**src/rtl/pipeline_pkg.sv**
```systemverilog
// Shared pipeline definitions: datapath width, bubble word and fetch-entry layout.
package pipeline_pkg;

   localparam int unsigned DATA_W = 32;
   localparam logic [DATA_W-1:0] NOP_INSTR = 32'h0000_0000;

   typedef struct packed {
      logic [DATA_W-1:0] instr;
      logic [DATA_W-1:0] pcPlus4;
   } fetchEntry_t;

   localparam int unsigned ENTRY_W = $bits(fetchEntry_t);

endpackage

```
**src/rtl/fetch_queue_store.sv**
```systemverilog
// Fetch-queue storage: DEPTH entries, synchronous write, asynchronous read.
module fetch_queue_store #(
   parameter int unsigned DEPTH   = 2,
   parameter int unsigned ENTRY_W = 64,
   parameter int unsigned PTR_W   = 1
) (
   input  logic               CLOCK,
   input  logic               WriteEnable,
   input  logic [PTR_W-1:0]   WriteAddress,
   input  logic [ENTRY_W-1:0] WriteData,
   input  logic [PTR_W-1:0]   ReadAddress,
   output logic [ENTRY_W-1:0] ReadData
);

   logic [ENTRY_W-1:0] mem [DEPTH];

   // Contents are never cleared; validity is tracked by the controller.
   always_ff @(posedge CLOCK) begin
      if (WriteEnable) begin
         mem[WriteAddress] <= WriteData;
      end
   end

   assign ReadData = mem[ReadAddress];

endmodule

```
**src/rtl/if_id_fetch_queue.sv**
```systemverilog
// Show-ahead instruction queue between IF and ID; stalls IF when full, drops all on redirect.
module if_id_fetch_queue
   import pipeline_pkg::*;
#(
   parameter int unsigned DEPTH = 2,
   parameter int unsigned DATA_W = pipeline_pkg::DATA_W,
   parameter logic [DATA_W-1:0] NOP_INSTR = pipeline_pkg::NOP_INSTR
) (
   input  logic                      CLOCK,
   input  logic                      RESET,
   input  logic                      STALL,
   input  logic                      FLUSH,
   input  logic                      FetchValid_IN,
   input  logic [DATA_W-1:0]         Instruction_IN,
   input  logic [DATA_W-1:0]         InstructionAddressPlus4_IN,
   output logic [DATA_W-1:0]         Instruction_OUT,
   output logic [DATA_W-1:0]         InstructionAddressPlus4_OUT,
   output logic                      Valid_OUT,
   output logic                      FetchStall_OUT,
   output logic [$clog2(DEPTH):0]    Count_OUT
);

   localparam int unsigned PTR_W   = $clog2(DEPTH);
   localparam int unsigned CNT_W   = $clog2(DEPTH) + 1;
   localparam int unsigned STORE_W = 2 * DATA_W;

   logic [PTR_W-1:0]   rdPtr;
   logic [PTR_W-1:0]   wrPtr;
   logic [CNT_W-1:0]   count;
   logic               isFull;
   logic               pop;
   logic               push;
   logic               writeEnable;
   logic [STORE_W-1:0] writeData;
   logic [STORE_W-1:0] headData;

   assign isFull      = (count == CNT_W'(DEPTH));
   assign pop         = Valid_OUT && !STALL;
   assign push        = FetchValid_IN && (!isFull || pop);
   assign writeEnable = RESET && !FLUSH && push;
   assign writeData   = {Instruction_IN, InstructionAddressPlus4_IN};

   // Pointers wrap naturally since DEPTH is a power of two; count resolves full vs empty.
   always_ff @(posedge CLOCK) begin
      if (!RESET) begin
         rdPtr <= '0;
         wrPtr <= '0;
         count <= '0;
      end else if (FLUSH) begin
         rdPtr <= '0;
         wrPtr <= '0;
         count <= '0;
      end else begin
         if (push) begin
            wrPtr <= wrPtr + PTR_W'(1);
         end
         if (pop) begin
            rdPtr <= rdPtr + PTR_W'(1);
         end
         if (push && !pop) begin
            count <= count + CNT_W'(1);
         end else if (pop && !push) begin
            count <= count - CNT_W'(1);
         end
      end
   end

   // A fetch presented while full with no drain is lost.
   always_ff @(posedge CLOCK) begin
      if (RESET && !FLUSH && FetchValid_IN) begin
         assert (push)
            else $warning("fetch queue overflow: fetch dropped while full");
      end
   end

   fetch_queue_store #(
      .DEPTH   (DEPTH),
      .ENTRY_W (STORE_W),
      .PTR_W   (PTR_W)
   ) store (
      .CLOCK        (CLOCK),
      .WriteEnable  (writeEnable),
      .WriteAddress (wrPtr),
      .WriteData    (writeData),
      .ReadAddress  (rdPtr),
      .ReadData     (headData)
   );

   assign Valid_OUT                   = (count != '0);
   assign FetchStall_OUT              = isFull;
   assign Count_OUT                   = count;
   assign Instruction_OUT             = Valid_OUT ? headData[STORE_W-1:DATA_W] : NOP_INSTR;
   assign InstructionAddressPlus4_OUT = Valid_OUT ? headData[DATA_W-1:0] : '0;

endmodule

```
**config.mk**
```make
export PLATFORM = asap7
export DESIGN_NAME = if_id_fetch_queue
export DESIGN_NICKNAME = d
export VERILOG_FILES = /design/src/rtl/pipeline_pkg.sv /design/src/rtl/fetch_queue_store.sv /design/src/rtl/if_id_fetch_queue.sv
export SDC_FILE = /design/constraint.sdc
export NUM_CORES = 1
export LEC_CHECK = 0
export ABC_AREA = 1
export BUFFER_PORTS_ARGS = -buffer_cell BUFx4_ASAP7_75t_R
export CAP_MARGIN = 20
export CELL_PAD_IN_SITES_DETAIL_PLACEMENT = 1
export CELL_PAD_IN_SITES_GLOBAL_PLACEMENT = 1
export CORE_UTILIZATION = 43
export CORNER = BC
export DETAILED_ROUTE_END_ITERATION = 8
export PLACE_DENSITY = 0.87
export RECOVER_POWER = 50
export SETUP_SLACK_MARGIN = 20.0
export SYNTH_ARGS = -nofsm -noshare
export SYNTH_HDL_FRONTEND = slang
export SYNTH_HIERARCHICAL = 1
export SYNTH_MINIMUM_KEEP_SIZE = 0
export SYNTH_SLANG_ARGS = --single-unit
```
**constraint.sdc**
```tcl
# times in ps, capacitances in fF
create_clock -name CLOCK -period 175 [get_ports CLOCK]
set_clock_uncertainty 5 [all_clocks]
set_input_delay 35 -clock CLOCK [delete_from_list [all_inputs] [get_ports CLOCK]]
set_output_delay 35 -clock CLOCK [all_outputs]
set_load 5 [all_outputs]
```
==> results of run 1 <==
[cells by family after synthesis]
kind of cell	after synthesis	synth area share [%]
AOI/OAI and AO/OA	204	17.6
and+or+nand+nor	396	38.0
DFF	132	29.5
buffers and inverters	218	14.8
[cells in the final DEF (no fill, tap or decap), drive strengths merged]
cell type	count
NAND3	129
AND2	66
AOI21	69
NAND2	197
INV	149
OA21	68
BUF	366
OAI21	66
AO31	1
NOR2	4
DFFHQN	132
[worst max-delay path, stage by stage, from the launching register on]
cell      delay, ps
DFFHQNx2         51
INVx5            16
BUFx12f          21
NAND2x1          12
OA21x2           18
AND2x4           13
BUFx4            20
[what timing repair did]
action                                 CTS  global route
setup endpoints to repair              197           200
hold buffers                            64             2
cloned                                  14             1
resized for setup                      176            63
setup buffers                           29            11
pin swaps                               66            43
endpoints found under the hold margin  128             2
[worst paths after layout]
kind | startpoint | to | slack, ps | cells past startpoint
min | Instruction_IN[22] | store/mem[0][54]$_DFFE_PP_ | 3 | 4
max | rdPtr$_SDFFE_PP0P_ | Instruction_OUT[8] | -86 | 6
max reg2reg | Count_OUT[0]$_SDFFE_PP0P_ | store/mem[0][33]$_DFFE_PP_ | -61 | 12
min reg2reg | store/mem[0][46]$_DFFE_PP_ | store/mem[0][46]$_DFFE_PP_ | 37 | 3
[flip-flops by register name, summed over array words and instances, names as in the netlist]
register / count
store/mem: 128
Count_OUT: 2
wrPtr: 1
rdPtr: 1
[metal layers]
metal / share of wire, % / track usage (%)
M2: 37 / 20.9
M3: 56 / 22.5
M4: 3.4 / 1.83
M5: 3.0 / 2.77
M6: 0 / 0
M7: 0 / 0
[area by class of cell]
type	count	area [µm²]	share of cell area [%]
clock buffers	25	5.25	2.88
multi-input cells	600	81.2	44.6
clock inverters	7	0.627	0.344
repair inverters	2	0.292	0.160
well taps	128	3.73	2.05
repair buffers	341	45.2	24.8
flip-flops and latches	132	38.5	21.1
inverters	140	7.41	4.06
[power by group through the flow]
stage	combinational, µW	sequential [µW]	clock [µW]
global route	1530	1750	1440
CTS	1410	1730	1390
finish	1470	1740	1390
floorplan	1120	1740	0
global placement	1270	1750	0
detailed placement	1290	1760	0
[through the flow]
stage | setup TNS [ps] | utilization [%]
after floorplan | -3168 | -
after global placement | -3500 | 50.7
after detailed placement | -3778 | 50.7
after CTS | -10081 | 59.2
after global routing | -13415 | 60.8
final | -11937 | 60.8
==> flow_summary.ini, run 1 <==
[power_and_ir_drop]
swShare_pct = 33.1
p_int_uw = 3080
leakagePower_uw = 0.142
p_total_uw = 4600
vdd_drop_max_uv = 6570
power_density_nw_per_um2 = 25200
p_sw_uw = 1520
clkPwrFrac_pct = 30.3
seq_power_share_pct = 37.8
comb_power_share_pct = 31.9

[global_routing]
grt_pass1_vias = 9114
grt_max_degree = 52
grt_use_total_pct = 9.98
grt_pass1_wl_mm = 4.82
gr-total-overflow = 0

[route]
wirelength_mm = 3.15
drt_pass1_iterations = 4
wl_m4_um = 106
routed_via_density = 6.44
ant_nets = 0
drc = 0
wl_m3_mm = 1.77
wl_m2_mm = 1.18
wire_per_inst_um = 2.29
first_iter_violations = 132
vias = 8858

[floorplanning]
die_h_um = 19.4
start_util_pct = 43.5
design.core.area_um2 = 300
die_area_um2 = 377
fp.dieW_um = 19.4
rows = 64
boundaryPins = 137

[cts]
clock_latency_ps = 62
cts_buffers = 17
path_clk_slew_ps = 12
cts_tree = built
cts.sinks = 132
clk_path_buf_depth = 2
cts.htree.levels = 4
cts-root-buf = BUFx4

[finish]
fill_cells = 1893
antenna_cells = 0
final_area_um2 = 182
syn_to_final_growth_pct = 39.9
fin_nets = 1303
drive_gt1_share_pct = 56.7
instances_no_fill = 1375

[yosys]
synth-seq-cells = 132
netlist.area_leader.share_pct = 29.5
ys_async_sr_fraction_pct = 0
yosysTopAreaCell = DFFHQNx1
synth_ff_type = DFFHQNx1
syn_avg_cell_area_um2 = 0.137
syn-num-nets = 1019
syn_inst = 950
synth_cell_types = 23
synth_area_um2 = 130
synth.most_common_cell = DFFHQNx1
synth_common_cells = DFFHQNx1, NAND2x1, NAND3x1
synth_warnings = 33
ys_seq_area_share_pct = 29.5
synth_area_leaders = DFFHQNx1, NAND3x1, NAND2x1

[worst_setup_path]
path_max_fanout = 20
cp-start-kind = flip-flop
crit_arrival_ps = 221
crit_type = reg -> out
end_kind = output port
critPathRequiredTime_ps = 135

[sta]
finalHoldViolCount = 0
worst_slew_pin_slew_ps = 91.8
timing.final.crit_period_ps = 261
fmax_mhz = 3830
finalSetupViolations = 199
finalCritPeriodShare_pct = 149
whs_ps = 2.93
slew_headroom_pct = 71.3
drv_slew = 0
grt_setup_unrepaired = true
timing.final.ws_setup_ps = -86.2

[place]
dp_cells = 1222
hpwl_mm = 1.87
portBuffers = 136
gp_congestion = 0.519
preCtsSetupSlack_ps = -28.9
dpl_cell_area_um2 = 152

[flow_run]
maxCapViolCount = 0

[status]
outcome = complete, but fails checks
violations = setup timing

[hold_path]
holdCritPathClass = in -> reg
Power figures use the tool's default switching activity.
==> run 2: changes to the inputs <==
GPL_TIMING_DRIVEN = 0   (was default)
PLACE_DENSITY = default   (was 0.87)
PLACE_DENSITY_LB_ADDON = 0.1   (was default)
SETUP_SLACK_MARGIN = 5.0   (was 20.0)
==> run 2 against run 1 <==
Against the previous run: the flow still finishes with violations (setup timing); via count decreased by 2.2%; critical path depth is 1 higher; flip-flop and latch count unchanged; die area did not move; first-iteration DRC count is 63% lower; design area shrank 1.4%; sequential power hardly changed; routed wire length decreased by 4.2%.
==> flow_summary.ini, run 2 (synthesized netlist as in run 1, its figures left out) <==
[route]
routed_via_density = 6.30
ant_nets = 0
wl_m4_um = 117
wl_m2_mm = 1.24
vias = 8664
drc = 0
wire_per_inst_um = 2.19
drt_pass1_iterations = 3
wl_m3_mm = 1.59
first_iter_violations = 49
wirelength_mm = 3.02

[flow_run]
maxCapViolCount = 0

[worst_setup_path]
path_max_fanout = 10
cp_top_family = buffers and inverters
crit_buf_inv = 4
crit_arrival_ps = 219
cp-start-kind = flip-flop
crit_slowest_cell = DFFHQNx1
critPathRequiredTime_ps = 135
crit_chain = INVx2 > BUFx6f > BUFx12f > NAND2x1 > OA21x2 > AND2x2 > BUFx6f
critPathLaunch = rdPtr$_SDFFE_PP0P_
crit_type = reg -> out
end_kind = output port
reg2reg_from = Count_OUT[1]$_SDFFE_PP0P_
cpMostUsedCell = BUFx6f
cpPeakStageDelay_ps = 42

[finish]
largest_reg_flops = 128
final_area_um2 = 180
drive_gt1_share_pct = 55.6
layout_common_cells = DFFHQNx1, NAND2x1, NAND3x1, NAND2x2
antenna_cells = 0
syn_to_final_growth_pct = 38.0
layout_commonest_cell = DFFHQNx1
top_register = store/mem
fin_nets = 1304

[hold_path]
min_from = Instruction_IN[22]
holdCritPathClass = in -> reg

[power_and_ir_drop]
comb_power_share_pct = 31.7
p_sw_uw = 1460
vdd_drop_max_uv = 7740
seq_power_share_pct = 39.0
swShare_pct = 32.8
clkPwrFrac_pct = 29.4
power_density_nw_per_um2 = 24700
p_int_uw = 2980
leakagePower_uw = 0.141

[global_routing]
grt_pass1_wl_mm = 4.71
grt_pass1_vias = 8848
grt_use_total_pct = 9.96
grt_max_degree = 17
gr-total-overflow = 0

[cts]
clk_path_buf_depth = 2
cts.sinks = 132
cts.htree.levels = 4
path_clk_slew_ps = 12
clock_latency_ps = 63
cts_buffers = 17
cts-root-buf = BUFx4
cts_tree = built

[place]
preCtsSetupSlack_ps = -40.0
dpl_cell_area_um2 = 151
hpwl_mm = 1.92
gp_congestion = 0.513
portBuffers = 136

[status]
outcome = complete, but fails checks
violations = setup timing

[sta]
worst_slew_pin_slew_ps = 47.0
fmax_mhz = 3860
fin_tns_setup_ps = -10901
finalSetupViolations = 196
timing.final.crit_period_ps = 259
slew_headroom_pct = 85.3
finalCritPeriodShare_pct = 148
finalHoldViolCount = 0
drv_slew = 0
timing.final.ws_setup_ps = -84.3
grt_setup_unrepaired = true

[floorplanning]
start_util_pct = 43.5
design.core.area_um2 = 300
die_h_um = 19.4
die_area_um2 = 377
rows = 64
boundaryPins = 137
fp.dieW_um = 19.4
-- run 2: cell types whose count changed in the layout (fill, tap and decap cells not counted), moves of 11 or more --
cell     delta
BUFx12f    +13
BUFx2      +11
BUFx3      -16
BUFx6f     +19
NAND3x2    -15
AND2x2     +46
AND2x4     -46
NAND3x1    +15
BUFx4      -35
BUFx4f     +11
-- run 2: repair_timing --
item                                   in CTS  in global routing
setup buffers                              17                 11
gates resized for setup                   215                 94
cloned                                     24                  4
setup endpoints to repair                 196                198
pin swaps                                 114                 11
endpoints found under the hold margin     130                  6
hold buffers                               71                  6
-- run 2: area by class of cell --
type / count / area [µm²]
timing repair inverter: 1 / 0.190
clock buffer: 22 / 4.67
clock inverter: 9 / 0.773
fill: 2045 / 120
timing repair buffer: 267 / 32.1
tap: 128 / 3.73
inverter: 140 / 7.39
sequential: 132 / 38.5
buffer: 76 / 15.6
multi-input combinational: 600 / 76.8
-- run 2: power by group through the flow --
stage          clock (µW)  combinational (µW)  sequential, µW
2_1_floorplan           0                1060            1740
3_3_place_gp            0                1250            1750
3_5_place_dp            0                1260            1750
4_1_cts              1320                1380            1720
5_1_grt              1350                1480            1740
6_report             1300                1410            1730
-- run 2: tightest hold or removal path, cell delays in order --
cell and delay [ps]:
BUFx2 11, BUFx4 18, NAND3x1 12, NAND2x1 6
-- run 2: final timing paths --
path,to,slack (ps),depth (start not counted)
min,store/mem[0][54]$_DFFE_PP_,3,4
max reg2reg,store/mem[1][3]$_DFFE_PP_,-51,13
min reg2reg,store/mem[0][24]$_DFFE_PP_,37,3
max,Instruction_OUT[21],-84,7
-- run 2: per-layer routing --
metal	global-route usage, %	vias up	part of all wire [%]
M6	0	0	0
M1	-	3520	-
M3	21.6	272	53
M5	2.25	0	2.5
M4	2.25	94	3.9
M7	0	-	0
M2	21.8	4778	41
-- run 2: stage by stage --
stage / std cells / util, % / hold WS, ps / power, µW
2_1_floorplan: 950 / - / 34.5 / 2800
3_3_place_gp: 1214 / 50.3 / 37.2 / 3000
3_5_place_dp: 1214 / 50.3 / 37.7 / 3020
4_1_cts: 1355 / 58.1 / 0.130 / 4420
5_1_grt: 1375 / 60.0 / 0.0131 / 4570
6_report: 1375 / 60.0 / 2.99 / 4440
==> run 3: changes to the inputs <==
SKIP_CTS_REPAIR_TIMING = 1   (was default)
==> run 3 against run 2 <==
Against the previous run: the run still ends with setup timing unresolved; critical path type unchanged; routed wire length rose by 0.40%; combinational power barely moved; register-to-register slack got worse by 10 ps; flip-flop and latch count did not move; sequential share of layout area fell by 0.064 points; count of clock-buffer cells in the layout did not move; via count rose by 0.53%; highest routed layer unchanged; clock power barely moved; critical endpoint is now Instruction_OUT[28]; critical path depth did not move; cell count rose by 0.36%; sequential power barely moved.
==> flow_summary.ini, run 3 (synthesized netlist as in run 1, its figures left out) <==
[floorplanning]
die_area_um2 = 377
die_h_um = 19.4
design.core.area_um2 = 300
rows = 64
boundaryPins = 137
fp.dieW_um = 19.4
start_util_pct = 43.5

[sta]
finalCritPeriodShare_pct = 151
drv_slew = 0
timing.final.crit_period_ps = 265
finalHoldViolCount = 0
timing.final.ws_setup_ps = -89.8
fin_tns_setup_ps = -12384
slew_headroom_pct = 82.3
finalSetupViolations = 196
grt_setup_unrepaired = true
worst_slew_pin_slew_ps = 56.8
fmax_mhz = 3780

[cts]
path_clk_slew_ps = 14
cts_tree = built
cts-root-buf = BUFx4
cts.htree.levels = 4
cts.sinks = 132
cts_buffers = 17
clk_path_buf_depth = 2
clock_latency_ps = 63

[finish]
largest_reg_flops = 128
layout_commonest_cell = DFFHQNx1
utilization_pct = 60.2
top_register = store/mem
layout_common_cells = DFFHQNx1, NAND2x1, BUFx4, BUFx2, INVx1
syn_to_final_growth_pct = 38.4
drive_gt1_share_pct = 56.8
fill_cells = 2024
antenna_cells = 0
fin_nets = 1309

[worst_setup_path]
endpoint = Instruction_OUT[28]
cpPeakStageDelay_ps = 42
end_kind = output port
rr_worst_depth = 13
critPathLaunch = rdPtr$_SDFFE_PP0P_
critPathRequiredTime_ps = 135
crit_slowest_cell = DFFHQNx1
crit_type = reg -> out
crit_arrival_ps = 225
rrSetupSlack_ps = -61
worstReg2RegEnd = store/mem[0][25]$_DFFE_PP_
path_max_fanout = 10
reg2reg_from = Count_OUT[1]$_SDFFE_PP0P_
cpMostUsedCell = BUFx6f
cp-start-kind = flip-flop
crit_chain = INVx2 > BUFx6f > BUFx6f > NAND2x1 > OA21x2 > AND2x2 > BUFx4

[place]
hpwl_mm = 1.92
portBuffers = 136
gp_congestion = 0.513

[route]
drc = 0
wire_per_inst_um = 2.19
routed_via_density = 6.31
wl_m2_mm = 1.25
wl_m3_mm = 1.58
first_iter_violations = 96
wl_m4_um = 116
vias = 8710
ant_nets = 0
wirelength_mm = 3.03
drt_pass1_iterations = 3

[global_routing]
grt_pass1_wl_mm = 4.24
grt_max_degree = 17
gr-total-overflow = 0
grt_pass1_vias = 8138
grt_use_total_pct = 8.90

[power_and_ir_drop]
power_density_nw_per_um2 = 24600
vdd_drop_max_uv = 7540
leakagePower_uw = 0.137

[hold_path]
holdCritPathClass = in -> reg

[status]
outcome = complete, but fails checks
violations = setup timing

[flow_run]
maxCapViolCount = 0
[run 3: worst min path at each step]
stage / depth (start not counted) / endpoint / slack (ps) / from
floorplan: 2 / store/mem[1][0]$_DFFE_PP_ / 34 / InstructionAddressPlus4_IN[0]
global placement: 3 / store/mem[0][19]$_DFFE_PP_ / 37 / store/mem[0][19]$_DFFE_PP_
detailed placement: 3 / store/mem[0][24]$_DFFE_PP_ / 38 / store/mem[0][24]$_DFFE_PP_
CTS: 3 / store/mem[0][55]$_DFFE_PP_ / -12 / Instruction_IN[23]
global route: 4 / store/mem[0][1]$_DFFE_PP_ / -1 / InstructionAddressPlus4_IN[1]
finish: 4 / store/mem[0][1]$_DFFE_PP_ / 2 / InstructionAddressPlus4_IN[1]
[run 3: stage by stage]
stage	total power, µW	hold slack (ps)	std cells	area (µm²)	worst slack (ps)
after floorplan	2800	34.5	950	133	-29.5
after global placement	3000	37.2	1214	151	-37.9
after detailed placement	3020	37.7	1214	151	-40.0
after CTS	4310	-12.4	1245	156	-96.5
after global routing	4560	-1.24	1380	180	-99.3
final	4430	1.54	1380	180	-89.8
[run 3: worst max-delay path: cells and delay by family, from the launching register on]
family / cells / cell delay, ps
AOI/OAI and AO/OA: 1 / 18
buffers and inverters: 4 / 72
DFF: 1 / 42
and+or+nand+nor: 2 / 24
[run 3: power breakdown]
group,switching [µW],total (µW),leakage [µW],internal (µW)
clock,525,1310,0.00505,781
combinational,763,1410,0.112,642
sequential,167,1720,0.0202,1550
total,1460,4430,0.137,2970
[run 3: layout make-up]
type                            instances  area, µm²  area share (%)
Buffer                                 75       14.6            8.09
Clock buffer                           22       4.67            2.59
Clock inverter                          9      0.773           0.429
Inverter                              140       7.38            4.09
Multi-Input combinational cell        600       78.6            43.6
Sequential cell                       132       38.5            21.4
Tap cell                              128       3.73            2.07
Timing Repair Buffer                  273       31.8            17.6
Timing Repair inverter                  1      0.190           0.105
[run 3: routing by layer]
| layer | GRT usage (%) | up-vias | share of wire [%] |
|---|---|---|---|
| M3 | 18.5 | 275 | 52 |
| M5 | 2.27 | 0 | 2.6 |
| M1 | - | 3506 | - |
| M7 | 0 | - | 0 |
| M2 | 20.0 | 4842 | 41 |
| M6 | 0 | 0 | 0 |
| M4 | 2.23 | 87 | 3.8 |
